File: config.mk
export PLATFORM = ihp-sg13g2
export DESIGN_NAME = data_bus_arbiter
export DESIGN_NICKNAME = d
export VERILOG_FILES = /design/src/rtl/data_bus_arbiter_pkg.sv /design/src/rtl/data_bus_arbiter_hold_counter.sv /design/src/rtl/data_bus_arbiter.sv
export SDC_FILE = /design/constraint.sdc
export NUM_CORES = 1
export LEC_CHECK = 0
export BUFFER_PORTS_ARGS = -buffer_cell sg13g2_buf_2
export CAP_MARGIN = 20
export CORE_MARGIN = 35
export CORE_UTILIZATION = 30
export CTS_CLUSTER_SIZE = 4
export DETAILED_ROUTE_END_ITERATION = 7
export PLACE_DENSITY = 0.78
export SLEW_MARGIN = 20
export SYNTH_ARGS = -nofsm -noshare
export SYNTH_HDL_FRONTEND = slang
export SYNTH_HIERARCHICAL = 1
export SYNTH_SLANG_ARGS = --single-unit
File: constraint.sdc
create_clock -name clk_i -period 1.4 [get_ports clk_i]
set_input_delay 0.21 -clock clk_i [delete_from_list [all_inputs] [get_ports clk_i]]
set_output_delay 0.21 -clock clk_i [all_outputs]
set_load 0.01 [all_outputs]
File: src/rtl/data_bus_arbiter_pkg.sv
// Shared constants for the data-bus arbiter: owner encodings, read marker, hold default.
package data_bus_arbiter_pkg;

  localparam logic [1:0] OWNER_IDLE = 2'b00;
  localparam logic [1:0] OWNER_M0   = 2'b01;
  localparam logic [1:0] OWNER_M1   = 2'b10;

  localparam logic [3:0] BYTEEN_READ = 4'b0000;

  localparam int unsigned MAX_HOLD_DEFAULT = 4;
  localparam int unsigned HOLD_W           = 4;

  typedef enum logic [1:0] {
    StIdle = OWNER_IDLE,
    StOwn0 = OWNER_M0,
    StOwn1 = OWNER_M1
  } own_state_e;

endpackage

File: src/rtl/data_bus_arbiter_hold_counter.sv
// Saturating starvation counter: counts M0 wins while M1 waits, flags when M1 is owed a slot.
module arb_hold_counter
  import data_bus_arbiter_pkg::*;
#(
  parameter int unsigned MaxHold = MAX_HOLD_DEFAULT
) (
  input  logic clk_i,
  input  logic rst_ni,
  input  logic inc_i,
  input  logic clr_i,
  output logic at_max_o
);

  localparam logic [HOLD_W-1:0] MaxCnt = HOLD_W'(MaxHold);

  logic [HOLD_W-1:0] cnt_d, cnt_q;

  always_comb begin
    cnt_d = cnt_q;
    if (clr_i) begin
      cnt_d = '0;
    end else if (inc_i && (cnt_q != MaxCnt)) begin
      cnt_d = cnt_q + 1'b1;
    end
  end

  always_ff @(posedge clk_i or negedge rst_ni) begin
    if (!rst_ni) begin
      cnt_q <= '0;
    end else begin
      cnt_q <= cnt_d;
    end
  end

  assign at_max_o = (cnt_q == MaxCnt);

endmodule

File: src/rtl/data_bus_arbiter.sv
// Two-master arbiter in front of the bridge data port: CPU-first with bounded M1 starvation,
// and a one-deep read-owner pipeline steering late read data back to the requester.
module data_bus_arbiter
  import data_bus_arbiter_pkg::*;
#(
  parameter int unsigned ADDR_W   = 32,
  parameter int unsigned DATA_W   = 32,
  parameter int unsigned MAX_HOLD = MAX_HOLD_DEFAULT
) (
  input  logic              clk_i,
  input  logic              rst_ni,
  input  logic              m0_req_i,
  input  logic [ADDR_W-1:0] m0_addr_i,
  input  logic [DATA_W-1:0] m0_wdata_i,
  input  logic [3:0]        m0_byteen_i,
  output logic              m0_gnt_o,
  output logic              m0_rvalid_o,
  output logic [DATA_W-1:0] m0_rdata_o,
  input  logic              m1_req_i,
  input  logic [ADDR_W-1:0] m1_addr_i,
  input  logic [DATA_W-1:0] m1_wdata_i,
  input  logic [3:0]        m1_byteen_i,
  output logic              m1_gnt_o,
  output logic              m1_rvalid_o,
  output logic [DATA_W-1:0] m1_rdata_o,
  output logic [ADDR_W-1:0] s_addr_o,
  output logic [DATA_W-1:0] s_wdata_o,
  output logic [3:0]        s_byteen_o,
  input  logic [DATA_W-1:0] s_rdata_i,
  output logic [1:0]        owner_o
);

  logic       hold_at_max;
  logic       gnt0, gnt1;
  own_state_e state_d, state_q;
  logic       rd_pend_d, rd_pend_q;
  logic       rd_owner_d, rd_owner_q;

  // M1 takes the slot when alone or when M0 has starved it MAX_HOLD times.
  assign gnt1 = m1_req_i & (~m0_req_i | hold_at_max);
  assign gnt0 = m0_req_i & ~gnt1;

  assign m0_gnt_o = gnt0;
  assign m1_gnt_o = gnt1;

  arb_hold_counter #(
    .MaxHold (MAX_HOLD)
  ) u_hold_counter (
    .clk_i    (clk_i),
    .rst_ni   (rst_ni),
    .inc_i    (gnt0 & m1_req_i),
    .clr_i    (gnt1 | ~m1_req_i),
    .at_max_o (hold_at_max)
  );

  always_comb begin
    s_addr_o   = '0;
    s_wdata_o  = '0;
    s_byteen_o = '0;
    if (gnt0) begin
      s_addr_o   = m0_addr_i;
      s_wdata_o  = m0_wdata_i;
      s_byteen_o = m0_byteen_i;
    end else if (gnt1) begin
      s_addr_o   = m1_addr_i;
      s_wdata_o  = m1_wdata_i;
      s_byteen_o = m1_byteen_i;
    end
  end

  // Owner FSM: state register / next state / output.
  always_ff @(posedge clk_i or negedge rst_ni) begin
    if (!rst_ni) begin
      state_q <= StIdle;
    end else begin
      state_q <= state_d;
    end
  end

  always_comb begin
    state_d = StIdle;
    if (gnt0) begin
      state_d = StOwn0;
    end else if (gnt1) begin
      state_d = StOwn1;
    end
  end

  always_comb begin
    owner_o = OWNER_IDLE;
    unique case (state_q)
      StOwn0:  owner_o = OWNER_M0;
      StOwn1:  owner_o = OWNER_M1;
      default: owner_o = OWNER_IDLE;
    endcase
  end

  // Read response pipeline.
  assign rd_pend_d  = (gnt0 | gnt1) & (s_byteen_o == BYTEEN_READ);
  assign rd_owner_d = gnt1;

  always_ff @(posedge clk_i or negedge rst_ni) begin
    if (!rst_ni) begin
      rd_pend_q  <= 1'b0;
      rd_owner_q <= 1'b0;
    end else begin
      rd_pend_q  <= rd_pend_d;
      rd_owner_q <= rd_owner_d;
    end
  end

  assign m0_rvalid_o = rd_pend_q & ~rd_owner_q;
  assign m1_rvalid_o = rd_pend_q & rd_owner_q;
  assign m0_rdata_o  = m0_rvalid_o ? s_rdata_i : '0;
  assign m1_rdata_o  = m1_rvalid_o ? s_rdata_i : '0;

endmodule

==> results of run 1 <==
power by group:
group,internal [mW],total [mW],switching (mW)
registers,0.276,0.278,0.00191
logic,0.372,0.705,0.333
clock network,0.0803,0.125,0.0448
total,0.728,1.11,0.380
through the flow:
step	instance area [µm²]	TNS, ns
final	6660	-0.231
after floorplan	3140	0
after CTS	6290	-0.0379
after global placement	6040	0
after global routing	6660	-2.77
after detailed placement	6040	0
layout make-up:
type	instances	area share, %
inverter	68	5.56
clock inverter	1	0.0818
timing repair buffer	371	56.7
sequential	7	5.18
multi-input combinational	230	31.8
clock buffer	3	0.654
registers in the layout, summed over array words and instances (netlist names):
signal / cells
state_q: 2
rd_pend_q: 1
u_hold_counter/cnt_q: 4
critical path: stages (launching register included):
cell      delay (ns)
dfrbpq_1        0.17
nand2b_1        0.11
nor3_2          0.09
nand2b_2        0.12
nand2_2         0.07
buf_8           0.10
buf_16          0.09
buf_1           0.07
o21ai_1         0.11
buf_2           0.14
cell families after synthesis:
group | Yosys count
flip-flops | 7
buffers and inverters | 99
AO/OA/AOI/OAI | 68
XOR/XNOR | 3
AND/OR/NAND/NOR | 159
worst max-delay path by stage:
stage / startpoint / endpoint / slack, ns / depth (start not counted)
6_report: u_hold_counter/cnt_q[1] / s_addr_o[30] / -0.04 / 9
3_3_place_gp: u_hold_counter/cnt_q[2] / s_addr_o[2] / 0.05 / 8
3_5_place_dp: u_hold_counter/cnt_q[2] / s_addr_o[2] / 0.01 / 8
4_1_cts: u_hold_counter/cnt_q[1] / s_addr_o[24] / -0.02 / 9
2_1_floorplan: u_hold_counter/cnt_q[1] / s_wdata_o[22] / 0.17 / 8
5_1_grt: u_hold_counter/cnt_q[1] / s_addr_o[30] / -0.08 / 9
layer usage:
metal | vias up | routed length [µm]
Metal1 | 1762 | -
Metal2 | 1581 | 10100
Metal3 | 69 | 12900
Metal4 | 0 | 314
Metal5 | - | 0
placed cells by master, fill, tap and decap left out, drive strengths merged:
cell and count:
nand3 71, inv 69, buf 374, xnor2 1, dfrbpq 7, a21oi 1
nor2 3, xor2 2, and2 66, nand2 6, nor4 1, o21ai 67
nor2b 6, nand4 2, nor3 1, nand2b 3
timing repair:
action | in CTS | in global routing
resized for setup | 27 | 32
endpoints found under the hold margin | 0 | 0
endpoints found under the setup margin | 61 | 60
setup buffers | 8 | 3
pin swaps | 6 | 21
hold buffers | 0 | 0
==> metrics.md, run 1 <==
| Metric | Value |
|---|---|
| Initial DRC Count | 240 |
| CTS sink cnt | 7 |
| Slew @ Worst Pin | between 0.2 and 0.25 ns |
| Pin count of the biggest net entering global routing | 9 |
| Initial DRT Pass Iterations | 4 |
| Insertion delay to the later sink of the worst-skew pair | between 0.15 and 0.2 ns |
| Busiest layer in global routing | Metal2 |
| R2r setup slk | roughly 0.18 ns |
| Syn_nets | between 500 and 600 |
| CTS H-tree lvls | 1 |
| Min Tclk post-route | ~1.4 ns |
| Dpl cells | between 600 and 700 |
| Global routing usage on Metal3 | between 10% and 20% |
| Status | finished, violations left |
| Die extent in y | 172 µm |
| CTS tree | built |
| Root Driver | buf_4 |
| Average routed wire per standard cell | 34.3 µm |
| Clk buf depth | 2 |
| Routed via count | about 3,400 |
| Max cap viols | 0 |
| Mux contribution to synthesized area | 0% |
| Simple-gate portion of the synthesized area | a little under half |
| Top post-synthesis cells by count | 71 x nand3_1, 68 x inv_1, 67 x o21ai_1 |
| Tap Count | 0 |
| Crit share post-route | 103% |
| Pleak | 270 nW |
| Dominant cell type by area after synthesis | nand3_1 |
| Critical-path maximum fanout | 8 |
| Required @ worst endpoint | 1.19 ns |
| Final setup fails | 16 |
| Post-Route WL | 23.3 mm |
| Syn avg cell area | 9.35 µm² |
| Routed Antenna Nets | 0 |
| Antenna cells | 0 |
| Slew Viols, Final | 0 |
| Ports | 310 |
| Synth top area share | between 20% and 30% |
| Number of synthesized register bits | 7 |
| Smallest setup slack after layout | -0.0447 ns |
| Skew final | 0.00462 ns |
| Xor/xnor share of the synthesized area | around 1.4% |
| Grt Metal4 use | 0% |
| Global-route wire length before repair | between 20 and 30 mm |
| Synth area leaders | nand3_1 20%, o21ai_1 19%, and2_1 19% |
| Die W | between 150 and 200 µm |
| Distinct cells, synth | 21 |
| Max IR drop VDD | 2.21 mV |
| Reg-to-reg endpoint | rd_pend_q |
| Initial antenna violation count | 0 |
| Congestion Overflow GR | 0 |
| CP Data Arrival Time | ~1.2 ns |
| Power, Total | between 1 and 1.5 mW |
| HP Class | input port to async pin |
| Residual DRC | 0 |
| Fill cell count | ~560 |
| Row cnt | 26 |
| Avg Vias per Cell | approximately 5 |
| Vias in the first global route | about 3,300 |
| Final hold vios | 0 |
| Initial core utilization | between 30% and 40% |
| Metal2 Usage GRT | about a fifth |
| Clock Pin Slew Worst Setup and Hold Paths | ~0.04 ns |
| TritonCTS Buffers | 3 |
| Multi-input gate area | 2120 µm² |
| CP Class | flip-flop to output pin |
| Final core occ | between 60% and 70% |
| Synth warn | 4 |
| Max Freq | approximately 690 MHz |
| Complex-gate fraction of the synthesized area | roughly 20% |
| Count leader, synth | nand3_1 |
| Synth Cell Area | approximately 3100 µm² |
| Power density over the cells | approximately 170 nW/µm² |
| P&R area growth vs syn | 112% |
| Crit end category | output pin |
| Largest family of logic cells by synthesized area | simple AND/OR/NAND/NOR gates |
| Core area | about 10,000 µm² |
| Total Routing Usage GR | about a tenth |
| Reg2reg path depth | 10 |
| Slew headroom | about 90% |
| Full die area | between 20,000 and 30,000 µm² |
| Worst reg2reg path startpoint | u_hold_counter/cnt_q[1] |
| RSZ-0062 raised after global routing | yes |
| Port bufs | 309 |
| Nets | 853 |
| Layout Cells excl Fill | a little under 700 |
| Top FF cell, synth | dfrbpq_1 |
| Sequential standard cell area | approximately 340 µm² |
| Fraction of layout cells with a size suffix above 1 | 50.6% |
| Failing checks | setup timing |
| Max-fanout violation count | 0 |
| Seq/Total Area, Yosys | between 10% and 20% |
| Worst hold slack | about 0.30 ns |
| Worst Setup Start Kind | flip-flop |
| Post-synthesis cell count | ~340 |
| Dpl ws | 0.0101 ns |
| HPWL Detailed | about 21 mm |
| GPL Wtd Cong | 0.665 |
(Power assumes the default switching activity.)
==> run 2: changes to the inputs <==
- PLACE_DENSITY: 0.78 -> 0.74
- SYNTH_HIERARCHICAL: 1 -> not set
==> run 2 against run 1 <==
Compared with the run above: the flow now finishes without violations; worst hold slack got worse by 0.021 ns; highest routed layer unchanged; clock skew fell by 0.00084 ns; largest cell class unchanged; clock power barely moved; via count fell by 16%; die area rose by 6.7%; non-clock buffer count fell by 13.
==> metrics.md, run 2 <==
| Metric | Value |
|---|---|
| Distinct cells, synth | 18 (-14%) |
| Area post-placement | 6180 µm² (+2.3%) |
| CTS H-tree lvls | 1 (unchanged) |
| RSZ-0062 raised after global routing | yes |
| Residual DRC | 0 (unchanged) |
| Synth Cell Area | 3500 µm² (+11%) |
| Final setup TNS | 0 ns (+0.231 ns) |
| Nets | 768 (-10%) |
| Core area | 11,000 µm² (+9.7%) |
| P&R area growth vs syn | 83.7% |
| Root Driver | buf_4 |
| Worst hold slack | 0.276 ns (-0.0209 ns) |
| Pin count of the biggest net entering global routing | 9 (unchanged) |
| Synth area leaders | mux2_1 36%, and2_1 35%, buf_16 10% |
| WP buf/inv | 4 (unchanged) |
| GPL Wtd Cong | 0.650 (-2.3%) |
| Count leader, synth | and2_1 |
| Reg-to-reg endpoint | rd_pend_q |
| Avg Vias per Cell | 4.82 (-4.0%) |
| Ports | 310 (unchanged) |
| Post-Route WL | 21.9 mm (-6.1%) |
| Internal Power | 0.738 mW (+1.4%) |
| Most common cell after layout, fill and taps aside | buf_2 |
| Routed via count | 2,866 (-16%) |
| Top post-synthesis cells by count | 135 x and2_1, 69 x mux2_1, 16 x buf_1 |
| R2r setup slk | 0.38 ns (+0.20 ns) |
| Commonest cells after routing, fill and taps aside | 317 x buf_2, 135 x and2_1, 69 x mux2_1 |
| Clock Pin Slew Worst Setup and Hold Paths | 0.04 ns (about the same) |
| Layout Cells excl Fill | 595 (-13%) |
| Max cap viols | 0 (unchanged) |
| HPWL Detailed | 20.0 mm (-6.2%) |
| Routed Antenna Nets | 0 (unchanged) |
| Flip-flop count of the largest register after layout | 4 (unchanged) |
| Congestion Overflow GR | 0 (unchanged) |
| Slew headroom | 87.2% (-3.9 points) |
| Status | completed |
| Synth top area share | 35.7% (+15 points) |
| Syn avg cell area | 13.6 µm² (+46%) |
| Crit path largest cell delay | 0.19 ns (+0.02 ns) |
| Fraction of layout cells with a size suffix above 1 | 56.6% (+6.1 points) |
| Reg2reg path depth | 6 (-4) |
| Cts hold-fix bufs | 0 (unchanged) |
| HP Class | input port to flip-flop |
| Critical-path maximum fanout | 8 (unchanged) |
| Synth warn | 1 (-3) |
| P_sw | 0.304 mW (-20%) |
| Pleak | 344 nW (+28%) |
| Power density over the cells | 162 nW/µm² (-2.6%) |
| Tap Count | 0 (unchanged) |
| Worst Setup EP | s_wdata_o[0] |
| Dominant cell type by area after synthesis | mux2_1 |
| Final setup fails | 0 (-16) |
| Top reg by flops | u_hold_counter.cnt_q |
| Crit end category | output pin |
| Max IR drop VDD | 2.94 mV (+33%) |
| TritonCTS Buffers | 3 (unchanged) |
| Clock power share | 12.2% (+0.9 points) |
| CTS sink cnt | 7 (unchanged) |
| Slew Viols, Final | 0 (unchanged) |
| Worst path depth | 8 (-1) |
| Share of total power in combinational logic | 60.9% (-2.7 points) |
| Worst reg2reg path startpoint | u_hold_counter.cnt_q[1] |
| Antenna cells | 0 (unchanged) |
| Initial DRT Pass Iterations | 4 (unchanged) |
| Initial antenna violation count | 0 (unchanged) |
| CP Class | flip-flop to output pin |
| Initial DRC Count | 156 (-35%) |
| CP max stage cell | dfrbpq_2 |
| Fill cell count | 637 (+14%) |
| Delay-heaviest family, CP | buffers and inverters |
| Clk buf depth | 2 (unchanged) |
| Average routed wire per standard cell | 36.8 µm (+7.3%) |
| CP Data Arrival Time | 1.17 ns (-0.06 ns) |
| Worst Setup SP | u_hold_counter.cnt_q[1] |
| Max Freq | 726 MHz (+4.9%) |
| Crit share post-route | 98.4% (-4.8 points) |
| Top FF cell, synth | dfrbpq_1 |
| CP Cell Sequence | or2_1 > o21ai_1 > nand2_2 > buf_2 > buf_8 > buf_8 > mux2_1 > buf_2 |
| Total Routing Usage GR | 8.48% (-1.3 points) |
| Required @ worst endpoint | 1.19 ns (about the same) |
| Max-fanout violation count | 0 (unchanged) |
| Post-synthesis cell count | 257 (-24%) |
| Finished Cell Area | 6440 µm² (-3.3%) |
| Full die area | 31,700 µm² (+6.7%) |
| Min Tclk post-route | 1.38 ns (-0.0677 ns) |
| Die extent in y | 178 µm (+3.3%) |
| CTS tree | built |
| Insertion delay to the later sink of the worst-skew pair | 0.16 ns (about the same) |
| Skew final | 0.00379 ns (-0.000835 ns) |
| Port bufs | 309 (unchanged) |
| Seq/Total Area, Yosys | 9.79% (-1.1 points) |
| Initial core utilization | 31.8% (+0.51 points) |
| Row cnt | 27 (+3.8%) |
| Global-route wire length before repair | 27.2 mm (-7.9%) |
| Seq pwr share | 26.9% (+1.8 points) |
| Syn_nets | 429 (-16%) |
| Dpl cells | 584 (-12%) |
| Die W | 178 µm (+3.3%) |
| Slew @ Worst Pin | 0.320 ns (+0.0970 ns) |
| Final hold vios | 0 (unchanged) |
| Hold path depth | 3 |
| Number of synthesized register bits | 7 (unchanged) |
| Vias in the first global route | 2,851 (-12%) |
| Switching Share | 29.2% (-5.1 points) |
| Worst Setup Start Kind | flip-flop |
run 2: cell types whose count changed in the layout (fill, tap and decap cells not counted), sizes merged, moves of 13 or more:
cell,delta
inv,-66
buf,-13
and2,+69
mux2,+69
nand3,-71
o21ai,-66
run 2: layout make-up:
class	count	area [µm²]	share of cell area, %
Timing Repair Buffer	358	3350	52.1
Multi-Input combinational cell	224	2670	41.5
Sequential cell	7	350	5.44
Clock buffer	3	43.5	0.677
Inverter	2	10.9	0.169
Clock inverter	1	5.44	0.0846
run 2: logic make-up (layout without fill, tap and decap cells):
group                  after synthesis  count (layout)  share of synthesized area [%]
buffers and inverters               26             364                           14.0
AO/OA/AOI/OAI                        2               2                          0.518
XOR/XNOR                             2               2                          0.829
flip-flops                           7               7                           9.79
multiplexers                        69              69                           35.7
AND/OR/NAND/NOR                    151             151                           39.2
run 2: routing by layer:
layer	vias to the layer above	GRT usage [%]	wire length [µm]	share of wire (%)
Metal1	1512	-	-	-
Metal2	1313	17.0	9580	44
Metal3	41	16.8	12000	55
Metal4	0	0.0699	285	1.3
Metal5	-	0	0	0
run 2: per-stage QoR:
stage / setup WS, ns / utilization (%) / power, mW
6_report: 0.0230 / 58.4 / 1.04
5_1_grt: -0.0656 / 58.4 / 1.10
4_1_cts: 0.00446 / 57.1 / 1.02
3_5_place_dp: -0.0261 / 56.1 / 0.884
3_3_place_gp: 0.122 / 56.0 / 0.874
2_1_floorplan: 0.342 / - / 0.580
run 2: power by group through the flow:
stage               clock network, mW  logic [mW]  registers, mW
CTS                             0.128       0.612          0.281
global placement                    0       0.592          0.283
floorplan                           0       0.298          0.282
detailed placement                  0       0.601          0.283
finish                          0.127       0.635          0.281
global route                    0.140       0.675          0.281
run 2: how the worst min path moves through the flow:
| stage | startpoint | end | slack, ns |
|---|---|---|---|
| CTS | m1_req_i | u_hold_counter.cnt_q[3] | 0.26 |
| global placement | u_hold_counter.cnt_q[0] | u_hold_counter.cnt_q[0] | 0.31 |
| finish | m1_req_i | u_hold_counter.cnt_q[0] | 0.28 |
| floorplan | u_hold_counter.cnt_q[0] | u_hold_counter.cnt_q[0] | 0.28 |
| global route | m1_req_i | u_hold_counter.cnt_q[3] | 0.28 |
| detailed placement | u_hold_counter.cnt_q[0] | u_hold_counter.cnt_q[0] | 0.32 |
run 2: repair_timing:
item | 4_1_cts | 5_1_grt
cloned | 0 | 0
setup endpoints to repair | 58 | 64
setup buffers | 2 | 5
endpoints found under the hold margin | 0 | 0
gates resized for setup | 15 | 18
pin swaps | 3 | 3
run 2: tightest hold or removal path, stage by stage:
cell     delay, ns
buf_2         0.07
nand2_1       0.08
nor3_1        0.05
==> run 3: changes to the inputs <==
- CORE_MARGIN: 35 -> not set
==> run 3 against run 2 <==
Compared with the run above: the run now ends with setup timing unresolved; cell count is 1.5% lower; global-route usage up 1.4 points; sequential power about the same; via count is 3.7% lower; utilization is 1.5 points lower; maximum frequency decreased by 4.2%; power shrank 0.25%; largest power group unchanged.
==> metrics.md, run 3 (same netlist as run 2, synthesis figures left out) <==
| Metric | Value |
|---|---|
| P&R area growth vs syn | 84.7% |
| Worst hold slack | 0.277 ns (+0.00149 ns) |
| Smallest setup slack after layout | -0.0369 ns (-0.0599 ns) |
| Global-route wire length before repair | 22.3 mm (-18%) |
| Cts hold-fix bufs | 0 (unchanged) |
| Initial antenna violation count | 0 (unchanged) |
| Average routed wire per standard cell | 27.7 µm (-25%) |
| Insertion delay to the later sink of the worst-skew pair | 0.16 ns (about the same) |
| Metal4 wire length | 232 µm (-19%) |
| Antenna cells | 0 (unchanged) |
| Status | finished, violations left |
| Initial core utilization | 30.8% (-1.0 points) |
| Max cap viols | 0 (unchanged) |
| Avg Vias per Cell | 4.71 (-2.2%) |
| Root Driver | buf_4 |
| Max-fanout violation count | 0 (unchanged) |
| Routed via count | 2,760 (-3.7%) |
| Most common cell after layout, fill and taps aside | buf_2 |
| GPL Wtd Cong | 0.637 (-1.9%) |
| Core area | 11,400 µm² (+3.2%) |
| Routed Metal2 length | 7.89 mm (-18%) |
| Crit end category | output pin |
| Commonest cells after routing, fill and taps aside | 310 x buf_2, 135 x and2_1, 69 x mux2_1 |
| Slew headroom | 91.0% (+3.8 points) |
| CTS sink cnt | 7 (unchanged) |
| Clk buf depth | 2 (unchanged) |
| CP Data Arrival Time | 1.23 ns (+0.06 ns) |
| Min Tclk post-route | 1.44 ns (+0.0599 ns) |
| Initial DRC Count | 130 (-17%) |
| Critical-path maximum fanout | 8 (unchanged) |
| Slew @ Worst Pin | 0.226 ns (-0.0942 ns) |
| Fraction of layout cells with a size suffix above 1 | 56.1% (-0.50 points) |
| Pin count of the biggest net entering global routing | 9 (unchanged) |
| Pleak | 366 nW (+6.4%) |
| DR top layer | Metal4 |
| Power, Total | 1.04 mW (-0.25%) |
| Crit share post-route | 103% (+4.3 points) |
| Initial DRT Pass Iterations | 4 (unchanged) |
| Final hold vios | 0 (unchanged) |
| Clock Pin Slew Worst Setup and Hold Paths | 0.04 ns (about the same) |
| CP Class | flip-flop to output pin |
| Finished Cell Area | 6470 µm² (+0.54%) |
| Die extent in y | 143 µm (-20%) |
| CTS H-tree lvls | 1 (unchanged) |
| Worst Setup Start Kind | flip-flop |
| CTS tree | built |
| Max Freq | 696 MHz (-4.2%) |
| Failing checks | setup timing |
| Vias in the first global route | 2,969 (+4.1%) |
| Total Routing Usage GR | 9.85% (+1.4 points) |
| Slew Viols, Final | 0 (unchanged) |
| Full die area | 20,500 µm² (-35%) |
| Dpl cells | 576 (-1.4%) |
| Ports | 310 (unchanged) |
| Port bufs | 309 (unchanged) |
| Post-Route WL | 16.2 mm (-26%) |
| Routed wl Metal3 | 8.12 mm (-33%) |
| Final setup TNS | -0.859 ns (-0.859 ns) |
| HP Class | input port to flip-flop |
| Area post-placement | 6100 µm² (-1.4%) |
| Final core occ | 56.9% (-1.5 points) |
| Tap Count | 0 (unchanged) |
| RSZ-0062 raised after global routing | yes |
| HPWL Detailed | 14.6 mm (-27%) |
| Die W | 143 µm (-20%) |
| Routed Antenna Nets | 0 (unchanged) |
| Dpl ws | 0.0591 ns (+0.0852 ns) |
| Max IR drop VDD | 3.02 mV (+2.6%) |
| Final setup fails | 53 (+53) |
| Layout Cells excl Fill | 586 (-1.5%) |
| Power density over the cells | 161 nW/µm² (-0.78%) |
| Top reg by flops | u_hold_counter.cnt_q |
| Residual DRC | 0 (unchanged) |
| TritonCTS Buffers | 3 (unchanged) |
| Required @ worst endpoint | 1.19 ns (about the same) |
| Skew final | 0.00399 ns (+0.000207 ns) |
| Flip-flop count of the largest register after layout | 4 (unchanged) |
| Nets | 759 (-1.2%) |
| Congestion Overflow GR | 0 (unchanged) |
| Row cnt | 28 (+3.7%) |
==> run 3: cell count changes in the layout (fill, tap and decap cells not counted) <==
cell and change:
buf_2 -7, buf_16 +4, buf_4 -3, buf_1 -2, buf_8 -1, dfrbpq_1 +1
dfrbpq_2 -1
==> run 3: per-layer routing <==
layer   track usage, %  up-vias
Metal4           0.114        0
Metal2            22.7     1222
Metal5               0        -
Metal1               -     1495
Metal3            17.1       43
==> run 3: where the power goes <==
part	total, mW	internal (mW)	switching [mW]
registers	0.282	0.278	0.00348
clock network	0.127	0.0803	0.0468
logic	0.631	0.392	0.239
==> run 3: repair_timing <==
item,in CTS,in global routing
endpoints found under the setup margin,61,64
setup buffers,5,3
pin swaps,3,3
resized for setup,11,23
==> run 3: final timing paths <==
kind / to / from / depth (start not counted) / slack, ns
setup / recovery: s_addr_o[18] / u_hold_counter.cnt_q[1] / 7 / -0.04
min in group asynchronous: u_hold_counter.cnt_q[2] / rst_ni / 1 / 0.29
setup reg to reg: rd_pend_q / u_hold_counter.cnt_q[1] / 5 / 0.32
max in group asynchronous: rd_pend_q / rst_ni / 1 / 1.08
hold reg to reg: u_hold_counter.cnt_q[0] / u_hold_counter.cnt_q[0] / 1 / 0.31
hold / removal: u_hold_counter.cnt_q[3] / m1_req_i / 3 / 0.28
==> run 3: worst max-delay path, cell delays in order, from the launching register on <==
cell	delay, ns
dfrbpq_2	0.20
or2_1	0.14
o21ai_1	0.15
nand2_2	0.13
buf_8	0.13
buf_8	0.10
mux2_1	0.14
buf_2	0.09
==> run 3: cell type report <==
class	count	area [µm²]
fillers	656	4910
flip-flops and latches	7	348
repair buffers	349	3390
multi-input cells	224	2670
clock inverters	1	5.44
inverters	2	10.9
clock buffers	3	43.5
